[config.mk]
export PLATFORM = ihp-sg13g2
export DESIGN_NAME = frame_sequencer
export DESIGN_NICKNAME = d
export VERILOG_FILES = /design/src/rtl/mfcc_pkg.sv /design/src/rtl/sample_skid_buffer.sv /design/src/rtl/frame_sequencer.sv
export SDC_FILE = /design/constraint.sdc
export NUM_CORES = 1
export LEC_CHECK = 0
export BUFFER_PORTS_ARGS = -buffer_cell sg13g2_buf_4
export CORE_ASPECT_RATIO = 1.75
export CORE_MARGIN = 22
export CORE_UTILIZATION = 31
export CTS_CLUSTER_SIZE = 4
export DETAILED_ROUTE_END_ITERATION = 6
export PLACE_DENSITY_LB_ADDON = 0.05
export SLEW_MARGIN = 5
export SYNTH_ARGS = -nofsm -noshare
export SYNTH_HDL_FRONTEND = slang
export SYNTH_SLANG_ARGS = --single-unit
[constraint.sdc]
create_clock -name clk -period 1.7 [get_ports clk]
set_clock_uncertainty 0.2 [all_clocks]
set_input_delay 0.34 -clock clk [delete_from_list [all_inputs] [get_ports clk]]
set_output_delay 0.34 -clock clk [all_outputs]
set_load 0.03 [all_outputs]
[src/rtl/mfcc_pkg.sv]
// rtl/mfcc_pkg.sv - shared sequencer state type and frame-count width for the MFCC front end
package mfcc_pkg;

  localparam int FRAME_CNT_W = 16;

  typedef enum logic [2:0] {
    S_IDLE        = 3'd0,
    S_WAIT_WIN    = 3'd1,
    S_STREAM      = 3'd2,
    S_DRAIN       = 3'd3,
    S_MOVE        = 3'd4,
    S_WAIT_REFILL = 3'd5
  } state_t;

endpackage

[src/rtl/sample_skid_buffer.sv]
// rtl/sample_skid_buffer.sv - 2-entry output FIFO between window reads and the downstream stream
module sample_skid_buffer #(
  parameter int W = 18
) (
  input  logic         clk,
  input  logic         rst,
  input  logic         i_valid,
  input  logic [W-1:0] i_data,
  output logic         o_valid,
  output logic [W-1:0] o_data,
  input  logic         i_ready,
  output logic [1:0]   o_count
);

  logic [W-1:0] r_mem [2];
  logic         r_wr_ptr;
  logic         r_rd_ptr;
  logic [1:0]   r_count;
  logic         w_push;
  logic         w_pop;

  assign o_valid = (r_count != 2'd0);
  assign w_pop   = o_valid && i_ready;
  assign w_push  = i_valid && ((r_count != 2'd2) || w_pop);
  // Head is forced to zero when empty so a cleared buffer shows all-zero data.
  assign o_data  = o_valid ? r_mem[r_rd_ptr] : '0;
  assign o_count = r_count;

  always_ff @(posedge clk or posedge rst) begin
    if (rst) begin
      r_mem[0] <= '0;
      r_mem[1] <= '0;
      r_wr_ptr <= 1'b0;
      r_rd_ptr <= 1'b0;
      r_count  <= 2'd0;
    end else begin
      if (w_push) begin
        r_mem[r_wr_ptr] <= i_data;
        r_wr_ptr        <= ~r_wr_ptr;
      end
      if (w_pop) begin
        r_rd_ptr <= ~r_rd_ptr;
      end
      r_count <= r_count + {1'b0, w_push} - {1'b0, w_pop};
    end
  end

endmodule

[src/rtl/frame_sequencer.sv]
// rtl/frame_sequencer.sv - reads one frame from the window buffer, streams it out, then shifts the window (FRAME_SEQUENCER_STATS_EN adds counters)
module frame_sequencer
  import mfcc_pkg::*;
#(
  parameter int WIDTH      = 16,
  parameter int FRAME_SIZE = 400,
  parameter int ADDR_W     = 10,
  parameter int MAX_FRAMES = 0
) (
  input  logic                   clk,
  input  logic                   rst,
  input  logic                   enable_i,
  input  logic                   window_valid_i,
  output logic                   start_move_o,
  output logic                   rd_en_o,
  output logic [ADDR_W-1:0]      rd_addr_o,
  input  logic [WIDTH-1:0]       rd_data_i,
  output logic [WIDTH-1:0]       sample_o,
  output logic                   sample_valid_o,
  input  logic                   sample_ready_i,
  output logic                   frame_first_o,
  output logic                   frame_last_o,
`ifdef FRAME_SEQUENCER_STATS_EN
  output logic [FRAME_CNT_W-1:0] frame_count_o,
  output logic [31:0]            stall_cycles_o,
`endif
  output logic                   busy_o
);

  localparam logic [ADDR_W-1:0]      LAST_ADDR   = ADDR_W'(FRAME_SIZE - 1);
  localparam logic [FRAME_CNT_W-1:0] FRAME_LIMIT = FRAME_CNT_W'(MAX_FRAMES);

  state_t                 r_state;
  logic [ADDR_W-1:0]      r_addr;
  logic [FRAME_CNT_W-1:0] r_frame_cnt;
  logic                   r_inflight;
  logic                   r_infl_first;
  logic                   r_infl_last;
  logic                   r_seen_low;
  logic                   w_limit;
  logic                   w_go;
  logic                   w_pop;
  logic [1:0]             w_occ;
  logic [2:0]             w_pending;
  logic [WIDTH+1:0]       w_head;

  assign w_limit = (MAX_FRAMES != 0) && (r_frame_cnt == FRAME_LIMIT);
  assign w_go    = enable_i && !w_limit;
  assign w_pop   = sample_valid_o && sample_ready_i;

  // A slot freed by this cycle's pop counts as free, which is what sustains 1 sample/cycle.
  assign w_pending    = {1'b0, w_occ} - {2'b0, w_pop} + {2'b0, r_inflight};
  assign rd_en_o      = (r_state == S_STREAM) && (w_pending < 3'd2);
  assign rd_addr_o    = r_addr;
  assign start_move_o = (r_state == S_MOVE);
  assign busy_o       = (r_state != S_IDLE);
  assign {frame_first_o, frame_last_o, sample_o} = w_head;

  sample_skid_buffer #(
    .W(WIDTH + 2)
  ) u_skid (
    .clk     (clk),
    .rst     (rst),
    .i_valid (r_inflight),
    .i_data  ({r_infl_first, r_infl_last, rd_data_i}),
    .o_valid (sample_valid_o),
    .o_data  (w_head),
    .i_ready (sample_ready_i),
    .o_count (w_occ)
  );

  always_ff @(posedge clk or posedge rst) begin
    if (rst) begin
      r_state      <= S_IDLE;
      r_addr       <= '0;
      r_frame_cnt  <= '0;
      r_inflight   <= 1'b0;
      r_infl_first <= 1'b0;
      r_infl_last  <= 1'b0;
      r_seen_low   <= 1'b0;
    end else begin
      r_inflight <= rd_en_o;
      if (rd_en_o) begin
        r_infl_first <= (r_addr == '0);
        r_infl_last  <= (r_addr == LAST_ADDR);
      end
      case (r_state)
        S_IDLE: begin
          if (w_go) r_state <= S_WAIT_WIN;
        end
        S_WAIT_WIN: begin
          if (window_valid_i) begin
            r_state <= S_STREAM;
            r_addr  <= '0;
          end
        end
        S_STREAM: begin
          if (rd_en_o) begin
            if (r_addr == LAST_ADDR) r_state <= S_DRAIN;
            else                     r_addr  <= r_addr + 1'b1;
          end
        end
        S_DRAIN: begin
          if (w_pop && frame_last_o) r_state <= S_MOVE;
        end
        S_MOVE: begin
          r_seen_low <= 1'b0;
          if (r_frame_cnt != '1) r_frame_cnt <= r_frame_cnt + 1'b1;
          r_state <= S_WAIT_REFILL;
        end
        S_WAIT_REFILL: begin
          // The shifted window must be seen invalid before a new valid counts as a refill.
          if (!window_valid_i)  r_seen_low <= 1'b1;
          else if (r_seen_low)  r_state    <= w_go ? S_WAIT_WIN : S_IDLE;
        end
        default: r_state <= S_IDLE;
      endcase
    end
  end

`ifdef FRAME_SEQUENCER_STATS_EN
  logic [31:0] r_stall;

  always_ff @(posedge clk or posedge rst) begin
    if (rst) begin
      r_stall <= '0;
    end else if (sample_valid_o && !sample_ready_i && (r_stall != '1)) begin
      r_stall <= r_stall + 1'b1;
    end
  end

  assign frame_count_o  = r_frame_cnt;
  assign stall_cycles_o = r_stall;
`endif

endmodule

==> results.py, run 1 <==
metrics = {
    "outcome": {
        "status": "complete, but fails checks",
        "violations": "max-fanout violations",
    },
    "placement": {
        "placed_area_sq_um": 6110,
        "place_congestion": 0.494,
        "place_ws_ns": 0.113,
        "io_buffers": 52,
        "hpwlAfterDp_microns": 8220,
    },
    "synth": {
        "ys_seq_elements": 57,
        "syn-mean-instance-area_sq_um": 18.2,
        "synthCells": 286,
        "ys_types": 27,
        "synth.cell_area_sq_um": 5200,
        "ys_top_cells_by_area": "dfrbpq_1 54%, mux2_1 13%, a21oi_1 5.1%",
        "seq_area_frac_synth_pct": 53.7,
        "synth_top_area_cell": "dfrbpq_1",
        "syn_nets": 307,
        "synth_top_area_share_pct": 53.7,
        "yosysWarnings": 1,
    },
    "routing": {
        "dr.pass1.iters": 4,
        "wire_per_inst_microns": 27.0,
        "vias_per_cell": 5.64,
        "ant_nets": 0,
        "drc_errors": 0,
        "dr.first_iter.drc_count": 87,
        "vias": 2176,
        "wl_microns": 10400,
    },
    "power": {
        "switching_share_pct": 26.7,
        "p_per_area_nw_per_um2": 1010,
        "ir_worst_vdd_mv": 6.81,
        "totalPowerFinal_w": 0.00702,
        "p_clk_share_pct": 27.4,
        "pwr-share-comb_pct": 30.9,
        "power_frac_seq_pct": 41.7,
        "power.leakage_nw": 656,
        "switchingPower_w": 0.00187,
        "power.internal_w": 0.00515,
    },
    "final_layout": {
        "design_area_sq_um": 6930,
        "drive_above_1_share_pct": 22.3,
        "fillers": 1018,
        "layout_commonest_cell": "buf_4",
        "nets": 402,
        "insertedDiodeCount": 0,
        "syn_to_final_growth_pct": 33.2,
        "layout_common_cells": "56 x buf_4, 55 x dfrbpq_1, 37 x mux2_1",
        "finish.utilization_pct": 41.8,
    },
    "global_route": {
        "gr-usage-all-layers_pct": 5.01,
        "grt_max_degree": 17,
        "overflow": 0,
        "grt_pass1_vias": 2278,
        "grtUsagemetal3_pct": 7.21,
        "grt_use_metal2_pct": 13.6,
        "grt_antenna_before_repair": 0,
        "grt_busiest_layer": "Metal2",
        "grt_pass1_wl_microns": 15800,
        "grtUsagemetal4_pct": 0,
    },
    "worst_setup_path": {
        "path_max_fanout": 6,
        "cp-start-kind": "flip-flop",
        "cp.required_ns": 1.16,
        "cp-end-kind": "output pin",
        "cp.arrival_ns": 1.05,
        "critPathKind": "flip-flop to output pin",
        "rrSetupSlack_ns": 0.28,
    },
    "floorplanning": {
        "initial_core_util_pct": 31.4,
        "num_rows": 45,
        "die_h_microns": 215,
        "die_area_sq_um": 30600,
        "taps": 0,
        "core-area_sq_um": 16600,
        "pin_count": 53,
        "die_w_microns": 142,
    },
    "timing": {
        "post-route-period-util_pct": 93.5,
        "fmax_ghz": 0.629,
        "drv_fanout": 1,
        "fin_crit_ns": 1.59,
        "hold_violations": 0,
        "fin_tns_setup_ns": 0,
        "finalSetupViolCount": 0,
        "finalWorstSetupSlack_ns": 0.110,
        "rsz0062_at_grt": "false",
        "relSlewSlack_pct": 86.5,
        "drv_slew": 0,
        "worst_slew_pin_slew_ns": 0.339,
    },
    "clocking": {
        "tritoncts": "built",
        "cts_buffer_depth": 2,
        "numCtsBuffers": 17,
        "cts_sinks": 57,
        "cts.htree.levels": 4,
        "hold_buffers": 0,
        "clk_latency_ns": 0.29,
        "clkSlewWorstSetupHoldPaths_ns": 0.03,
        "cts-root-buf": "buf_8",
    },
    "job": {
        "maxCapViolations": 0,
    },
    "hold_path": {
        "min_path_type": "input port to flip-flop",
    },
}
==> layout make-up <==
cell class / instances / area, sq um / share of cell area, %
clock inverters: 7 / 38.1 / 0.550
clock buffers: 17 / 749 / 10.8
multi-input cells: 197 / 2160 / 31.2
inverters: 19 / 109 / 1.57
repair buffers: 89 / 1070 / 15.5
flip-flops and latches: 57 / 2800 / 40.4
==> power groups by stage <==
| stage | Sequential [W] | Combinational, W | Clock [W] |
|---|---|---|---|
| 2_1_floorplan | 0.00289 | 0.00140 | 0 |
| 3_3_place_gp | 0.00295 | 0.00219 | 0 |
| 3_5_place_dp | 0.00295 | 0.00219 | 0 |
| 4_1_cts | 0.00294 | 0.00221 | 0.00196 |
| 5_1_grt | 0.00300 | 0.00238 | 0.00203 |
| 6_report | 0.00293 | 0.00217 | 0.00193 |
==> metal layers <==
metal | routed length (microns) | vias to the layer above
Metal1 | - | 1225
Metal2 | 6140 | 931
Metal3 | 4160 | 20
Metal4 | 131 | 0
Metal5 | 0 | -
==> repair_timing <==
action	4_1_cts	5_1_grt
pin swaps	1	2
setup buffers	1	1
setup endpoints to repair	19	1
cloned	0	0
resized for setup	3	3
==> synthesized netlist by cell type, drive strengths merged <==
cell,count
dfrbpq,57
mux2,37
a21oi,29
nand2,25
nand2b,24
inv,19
o21ai,16
nor2,14
buf,13
and2,7
nand3,6
nand4,6
or2,6
a21o,5
a22oi,5
nor4,4
nor2b,3
nor3,3
and4,2
or3,2
xnor2,2
a221oi,1
==> worst max-delay path, stage by stage, from the launching register on <==
cell and delay, ns:
dfrbpq_2 0.21, inv_2 0.06, nor3_2 0.13, nand3_1 0.16
inv_2 0.07, buf_4 0.12
==> cell families (layout without fill, tap and decap cells) <==
logic type	after synthesis	in the layout	synth area share (%)
simple gates	102	102	17.5
flops	57	57	53.7
compound gates	56	56	10.4
mux	37	37	12.9
buf+inv	32	132	4.95
xor+xnor	2	2	0.558
==> worst paths after layout <==
check | startpoint | to | depth (start not counted)
worst max-delay path | r_state[1]$_DFFE_PP0P_ | rd_en_o | 5
worst min-delay path | rd_data_i[15] | u_skid.r_mem[15]$_DFFE_PP0P_ | 2
min in group asynchronous | rst | u_skid.r_mem[7]$_DFFE_PP0P_ | 3
max in group asynchronous | rst | u_skid.r_wr_ptr$_DFFE_PP0P_ | 4
worst max register to register | rd_addr_o[2]$_DFFE_PP0P_ | rd_addr_o[1]$_DFFE_PP0P_ | 5
worst min register to register | r_seen_low$_DFFE_PP0P_ | r_seen_low$_DFFE_PP0P_ | 2
==> sequential cells by signal, indices dropped and copies added, names as in the netlist <==
register and cells:
r_infl_last 1, u_skid.r_rd_ptr 1, r_state 3, r_seen_low 1
u_skid.o_count 2, rd_addr_o 10, r_inflight 1, u_skid.r_mem 36
r_infl_first 1, u_skid.r_wr_ptr 1
==> per-stage QoR <==
| stage | instances | hold slack (ns) |
|---|---|---|
| 4_1_cts | 385 | 0.0180 |
| 2_1_floorplan | 286 | 0.0595 |
| 3_5_place_dp | 360 | 0.0779 |
| 3_3_place_gp | 360 | 0.0761 |
| 6_report | 386 | 0.0402 |
| 5_1_grt | 386 | 0.0127 |
Note: power is estimated with default switching activity, not from simulation.
==> run 2, diff against run 1 <==
--- a/config.mk
+++ b/config.mk
@@ -6,7 +6,7 @@
 export NUM_CORES = 1
 export LEC_CHECK = 0
 export BUFFER_PORTS_ARGS = -buffer_cell sg13g2_buf_4
-export CORE_ASPECT_RATIO = 1.75
+export CORE_ASPECT_RATIO = 0.8
 export CORE_MARGIN = 22
 export CORE_UTILIZATION = 31
 export CTS_CLUSTER_SIZE = 4
@@ -15,4 +15,5 @@
 export SLEW_MARGIN = 5
 export SYNTH_ARGS = -nofsm -noshare
 export SYNTH_HDL_FRONTEND = slang
+export SYNTH_HIERARCHICAL = 1
 export SYNTH_SLANG_ARGS = --single-unit
==> run 2 against run 1 <==
Largest power group unchanged. Critical path depth increased by 1. Count of clock-buffer cells in the layout increased by 8. Non-clock buffer count increased by 17. Worst setup slack got worse by 0.096 ns. Sequential power decreased by 3%. Maximum frequency decreased by 5.7%. Critical endpoint unchanged. Synthesized cell count increased by 8.4%. Wire length increased by 7.9%. The run still ends with max-fanout violations unresolved. Final cell count increased by 12%. Global-route usage about the same. Area after synthesis increased by 5.7%. Register-to-register slack got worse by 0.10 ns.
==> results.py, run 2 <==
metrics = {
    "outcome": {
        "status": "complete, but fails checks",
        "violations": "max-fanout violations",
    },
    "synth": {
        "synth_ff_type": "dfrbpq_1",
        "synthCells": 310,
        "ys_top_cells_by_area": "dfrbpq_1 51%, mux2_1 9.9%, a21oi_1 6.3%",
        "ys_types": 32,
        "yosys-top-cells-count": "57 x dfrbpq_1, 38 x a21oi_1, 30 x mux2_1",
        "synth.cell_area_sq_um": 5500,
        "syn-mean-instance-area_sq_um": 17.7,
        "syn_nets": 331,
        "synth_top_area_share_pct": 50.8,
        "synth_top_area_cell": "dfrbpq_1",
        "yosysMostFrequentCell": "dfrbpq_1",
        "ys_seq_elements": 57,
        "yosysWarnings": 4,
        "seq_area_frac_synth_pct": 50.8,
    },
    "hold_path": {
        "min_path_type": "input port to flip-flop",
        "min_from": "rd_data_i[8]",
    },
    "worst_setup_path": {
        "crit_family": "simple AND/OR/NAND/NOR gates",
        "rrSetupSlack_ns": 0.18,
        "crit_start": "u_skid/o_count[1]$_DFF_PP0_",
        "cp-end-kind": "output pin",
        "crit_buf_inv": 2,
        "r2r-start": "u_skid/o_count[1]$_DFF_PP0_",
        "path_cells": "nor2_2, inv_8, and2_2, and2_1, nor3_2, buf_8",
        "crit_slowest_cell": "dfrbpq_2",
        "cp.arrival_ns": 1.15,
        "cp.required_ns": 1.16,
        "critPathMaxStageDelay_ns": 0.19,
        "cp-start-kind": "flip-flop",
        "critPathKind": "flip-flop to output pin",
        "path_max_fanout": 5,
    },
    "routing": {
        "vias": 2521,
        "drc_errors": 0,
        "wl_microns": 11200,
        "wire_per_inst_microns": 26.0,
        "vias_per_cell": 5.84,
        "metal2_length_microns": 5290,
        "wl_metal3_microns": 5870,
        "dr_wl_metal4_microns": 77,
        "dr.first_iter.drc_count": 78,
        "ant_nets": 0,
        "dr.pass1.iters": 4,
    },
    "floorplanning": {
        "die_h_microns": 163,
        "die_area_sq_um": 31500,
        "num_rows": 31,
        "die_w_microns": 193,
        "initial_core_util_pct": 31.5,
        "pin_count": 53,
        "taps": 0,
        "core-area_sq_um": 17400,
    },
    "timing": {
        "drv_slew": 0,
        "relSlewSlack_pct": 82.2,
        "hold_violations": 0,
        "finalSetupViolCount": 0,
        "worst_slew_pin_slew_ns": 0.445,
        "post-route-period-util_pct": 99.2,
        "drv_fanout": 1,
        "fmax_ghz": 0.593,
        "rsz0062_at_grt": "true",
        "fin_crit_ns": 1.69,
    },
    "final_layout": {
        "largest-register": "u_skid/r_mem",
        "insertedDiodeCount": 0,
        "syn_to_final_growth_pct": 32.4,
        "largest_register_ffs": 36,
        "drive_above_1_share_pct": 21.1,
        "design_area_sq_um": 7280,
        "layout_common_cells": "54 x buf_1, 53 x dfrbpq_1, 52 x buf_4",
        "nets": 440,
        "layout_commonest_cell": "buf_1",
        "fillers": 1081,
    },
    "clocking": {
        "tritoncts": "built",
        "cts.htree.levels": 4,
        "clkSlewWorstSetupHoldPaths_ns": 0.03,
        "cts_sinks": 57,
        "numCtsBuffers": 17,
        "cts_buffer_depth": 2,
        "cts-root-buf": "buf_8",
        "clk_latency_ns": 0.29,
    },
    "global_route": {
        "grt_pass1_wl_microns": 17600,
        "grt_max_degree": 17,
        "overflow": 0,
        "grt_pass1_vias": 2743,
        "gr-usage-all-layers_pct": 5.00,
        "grt_antenna_before_repair": 0,
    },
    "power": {
        "p_per_area_nw_per_um2": 1040,
        "power.leakage_nw": 687,
        "totalPowerFinal_w": 0.00759,
        "ir_worst_vdd_mv": 10.6,
    },
    "placement": {
        "io_buffers": 52,
        "placed_area_sq_um": 6350,
        "hpwlAfterDp_microns": 8630,
        "place_congestion": 0.482,
    },
    "job": {
        "maxCapViolations": 0,
    },
}
## run 2: stage by stage
stage / utilization, % / setup TNS, ns / setup slack, ns / hold slack, ns / instances
final: 41.7 / 0 / 0.0142 / 0.0447 / 432
after global routing: 41.7 / -0.143 / -0.0354 / 0.0238 / 432
after CTS: 41.5 / 0 / 0.00873 / 0.0269 / 427
after detailed placement: 36.4 / 0 / 0.129 / 0.102 / 393
after global placement: 36.4 / 0 / 0.144 / 0.0988 / 393
after floorplan: - / -0.106 / -0.0539 / 0.0797 / 310
## run 2: worst paths after layout
kind | endpoint | cells past startpoint
worst min-delay path | u_skid/r_mem[26]$_DFFE_PP0P_ | 2
max in group asynchronous | u_skid/r_mem[7]$_DFFE_PP0P_ | 4
min in group asynchronous | r_state[2]$_DFFE_PP0P_ | 2
worst max register to register | r_infl_first$_DFFE_PP0P_ | 9
worst max-delay path | rd_en_o | 6
worst min register to register | u_skid/r_wr_ptr$_DFFE_PP0P_ | 1
## run 2: power breakdown
| group | internal (W) | switching [W] |
|---|---|---|
| logic | 0.00127 | 0.00147 |
| clock network | 0.00147 | 0.000546 |
| registers | 0.00262 | 0.000221 |
## run 2: routing by layer
| layer | global-route usage (%) | share of wire, % | vias to the layer above |
|---|---|---|---|
| Metal1 | - | - | 1358 |
| Metal2 | 10.5 | 47 | 1143 |
| Metal3 | 9.58 | 52 | 20 |
| Metal4 | 0 | 0.68 | 0 |
| Metal5 | 0 | 0 | - |
## run 2: what timing repair did
item,4_1_cts,5_1_grt
hold buffers,0,0
endpoints found under the hold margin,0,0
pin swaps,2,2
endpoints found under the setup margin,11,9
setup buffers,2,5
gates resized for setup,6,4
cloned,0,0
## run 2: area by class of cell
type,instances,area [sq um],area share [%]
multi-input combinational,219,2350,32.2
inverter,18,111,1.52
sequential,57,2800,38.5
clock inverter,7,38.1,0.524
timing repair buffer,106,1180,16.2
clock buffer,25,807,11.1
## run 2: worst register-to-register path: stages (launching register included)
cell	delay (ns)
dfrbpq_2	0.19
nor2_2	0.13
inv_8	0.04
and2_2	0.10
and2_1	0.09
nor3_2	0.17
buf_1	0.16
buf_1	0.13
nand4_1	0.13
o21ai_1	0.05
## run 2: cell families (layout without fill, tap and decap cells)
logic type	Yosys count	in the layout	share of synthesized area, %
and+or+nand+nor	107	107	17.7
AOI/OAI and AO/OA	79	79	14.1
xor gates and xnor gates	3	3	0.792
DFF	57	57	50.8
buffers and inverters	34	156	6.70
muxes	30	30	9.90
==> run 3, diff against run 2 <==
--- a/config.mk
+++ b/config.mk
@@ -12,6 +12,7 @@
 export CTS_CLUSTER_SIZE = 4
 export DETAILED_ROUTE_END_ITERATION = 6
 export PLACE_DENSITY_LB_ADDON = 0.05
+export RECOVER_POWER = 50
 export SLEW_MARGIN = 5
 export SYNTH_ARGS = -nofsm -noshare
 export SYNTH_HDL_FRONTEND = slang
==> constraint.sdc (replaced) <==
create_clock -name clk -period 1.7 [get_ports clk]
set_clock_uncertainty 0.2 [all_clocks]
set_input_delay 0.34 -clock clk [delete_from_list [all_inputs] [get_ports clk]]
set_output_delay 0.34 -clock clk [all_outputs]
set_load 0.05 [all_outputs]
==> run 3 against run 2 <==
The run still ends with max-fanout violations unresolved. First-iteration DRC count grew 1.3%. Register-to-register slack lost 0.08 ns. Combinational power grew 14%. Worst hold slack lost 0.00079 ns. Count of clock-buffer cells in the layout is the same. Sequential cell count is the same. Wire length grew 3.3%. Non-clock buffer count grew 3. Critical path depth is the same. Maximum frequency shrank 0.53%. Critical path type unchanged. Highest routed layer unchanged.
==> results.py, run 3 (synthesis gave the netlist of run 2 again) <==
metrics = {
    "global_route": {
        "overflow": 0,
        "grt_pass1_vias": 2721,
        "grt_antenna_before_repair": 0,
        "grt_pass1_wl_microns": 18000,
        "gr-usage-all-layers_pct": 5.20,
        "grt_max_degree": 17,
    },
    "final_layout": {
        "design_area_sq_um": 7340,
        "fin_cells": 435,
        "layout_commonest_cell": "buf_1",
        "syn_to_final_growth_pct": 33.4,
        "layout_common_cells": "56 x buf_1, 55 x dfrbpq_1, 49 x buf_4",
        "insertedDiodeCount": 0,
        "largest-register": "u_skid/r_mem",
        "largest_register_ffs": 36,
        "nets": 443,
        "finish.utilization_pct": 42.1,
        "drive_above_1_share_pct": 20.5,
    },
    "power": {
        "switchingPower_w": 0.00254,
        "power_frac_seq_pct": 35.5,
        "power.leakage_nw": 681,
        "p_clk_share_pct": 25.4,
        "ir_worst_vdd_mv": 10.1,
        "power.internal_w": 0.00543,
        "pwr-share-comb_pct": 39.1,
        "p_per_area_nw_per_um2": 1090,
        "totalPowerFinal_w": 0.00798,
        "switching_share_pct": 31.9,
    },
    "job": {
        "maxCapViolations": 0,
    },
    "timing": {
        "rsz0062_at_grt": "true",
        "finalWorstSetupSlack_ns": 0.00515,
        "drv_slew": 0,
        "relSlewSlack_pct": 83.1,
        "worst_slew_pin_slew_ns": 0.423,
        "fin_crit_ns": 1.69,
        "finalSetupViolCount": 0,
        "drv_fanout": 1,
        "fmax_ghz": 0.590,
        "hold_violations": 0,
        "post-route-period-util_pct": 99.7,
    },
    "floorplanning": {
        "core-area_sq_um": 17400,
        "taps": 0,
        "die_area_sq_um": 31500,
        "num_rows": 31,
        "die_h_microns": 163,
        "die_w_microns": 193,
        "pin_count": 53,
        "initial_core_util_pct": 31.5,
    },
    "worst_setup_path": {
        "cp-end-kind": "output pin",
        "path_max_fanout": 5,
        "cp-start-kind": "flip-flop",
        "critPathKind": "flip-flop to output pin",
        "cp.arrival_ns": 1.15,
        "cp.required_ns": 1.16,
    },
    "hold_path": {
        "min_path_type": "input port to flip-flop",
    },
    "routing": {
        "dr_wl_metal4_microns": 78,
        "dr.first_iter.drc_count": 79,
        "metal2_length_microns": 5420,
        "vias": 2517,
        "wire_per_inst_microns": 26.7,
        "vias_per_cell": 5.79,
        "dr.pass1.iters": 4,
        "wl_metal3_microns": 6120,
        "ant_nets": 0,
        "wl_microns": 11600,
        "drc_errors": 0,
    },
    "placement": {
        "placed_area_sq_um": 6400,
        "place_congestion": 0.489,
        "dpl.cell_count": 389,
        "place_ws_ns": 0.121,
        "io_buffers": 52,
        "hpwlAfterDp_microns": 8670,
    },
    "outcome": {
        "status": "complete, but fails checks",
        "violations": "max-fanout violations",
    },
    "clocking": {
        "clkSlewWorstSetupHoldPaths_ns": 0.03,
        "numCtsBuffers": 17,
        "cts_buffer_depth": 2,
        "cts-root-buf": "buf_8",
        "clk_latency_ns": 0.29,
        "tritoncts": "built",
        "cts_sinks": 57,
        "cts.htree.levels": 4,
    },
}
==> run 3: through the flow <==
step	setup TNS (ns)	hold slack, ns
6_report	0	0.0439
5_1_grt	-0.246	0.0183
4_1_cts	0	0.0215
3_5_place_dp	0	0.103
3_3_place_gp	0	0.0996
2_1_floorplan	-0.943	0.0797
==> run 3: path summary, 6_finish.rpt <==
kind	startpoint	end	slack [ns]	depth (start not counted)
setup / recovery	u_skid/o_count[1]$_DFF_PP0_	rd_en_o	0.005	6
hold / removal	rd_data_i[9]	u_skid/r_mem[9]$_DFFE_PP0P_	0.04	2
setup reg to reg	u_skid/o_count[1]$_DFF_PP0_	r_state[0]$_DFFE_PP0P_	0.10	15
hold reg to reg	u_skid/r_mem[19]$_DFFE_PP0P_	u_skid/r_mem[19]$_DFFE_PP0P_	0.11	1
max in group asynchronous	rst	u_skid/r_mem[12]$_DFFE_PP0P_	0.57	4
min in group asynchronous	rst	r_infl_first$_DFFE_PP0P_	0.15	2
==> run 3: timing repair <==
action                                  CTS  global route
endpoints found under the setup margin   11            16
hold buffers                              0             0
resized for setup                         9             3
pin swaps                                 2             2
setup buffers                             6             9
==> run 3: critical path, stage by stage (launching register included) <==
cell      delay, ns
dfrbpq_2       0.20
nor2_2         0.14
inv_8          0.04
and2_2         0.09
and2_1         0.09
nor3_2         0.17
buf_8          0.14
==> run 3: area by class of cell <==
type | count | area, sq um
fill | 1094 | 10100
sequential | 57 | 2800
multi-input combinational | 219 | 2340
timing repair buffer | 109 | 1240
clock buffer | 25 | 807
inverter | 18 | 111
clock inverter | 7 | 38.1
==> run 3: power by group through the flow <==
stage               clock [W]  combinational (W)  sequential [W]
global placement            0            0.00305         0.00285
detailed placement          0            0.00305         0.00285
finish                0.00203            0.00312         0.00283
global route          0.00212            0.00338         0.00288
floorplan                   0            0.00200         0.00295
CTS                   0.00207            0.00314         0.00284
==> run 3: metal layers <==
metal | part of all wire, % | global-route usage, %
Metal2 | 47 | 11.1
Metal3 | 53 | 9.77
Metal4 | 0.67 | 0
Metal5 | 0 | 0
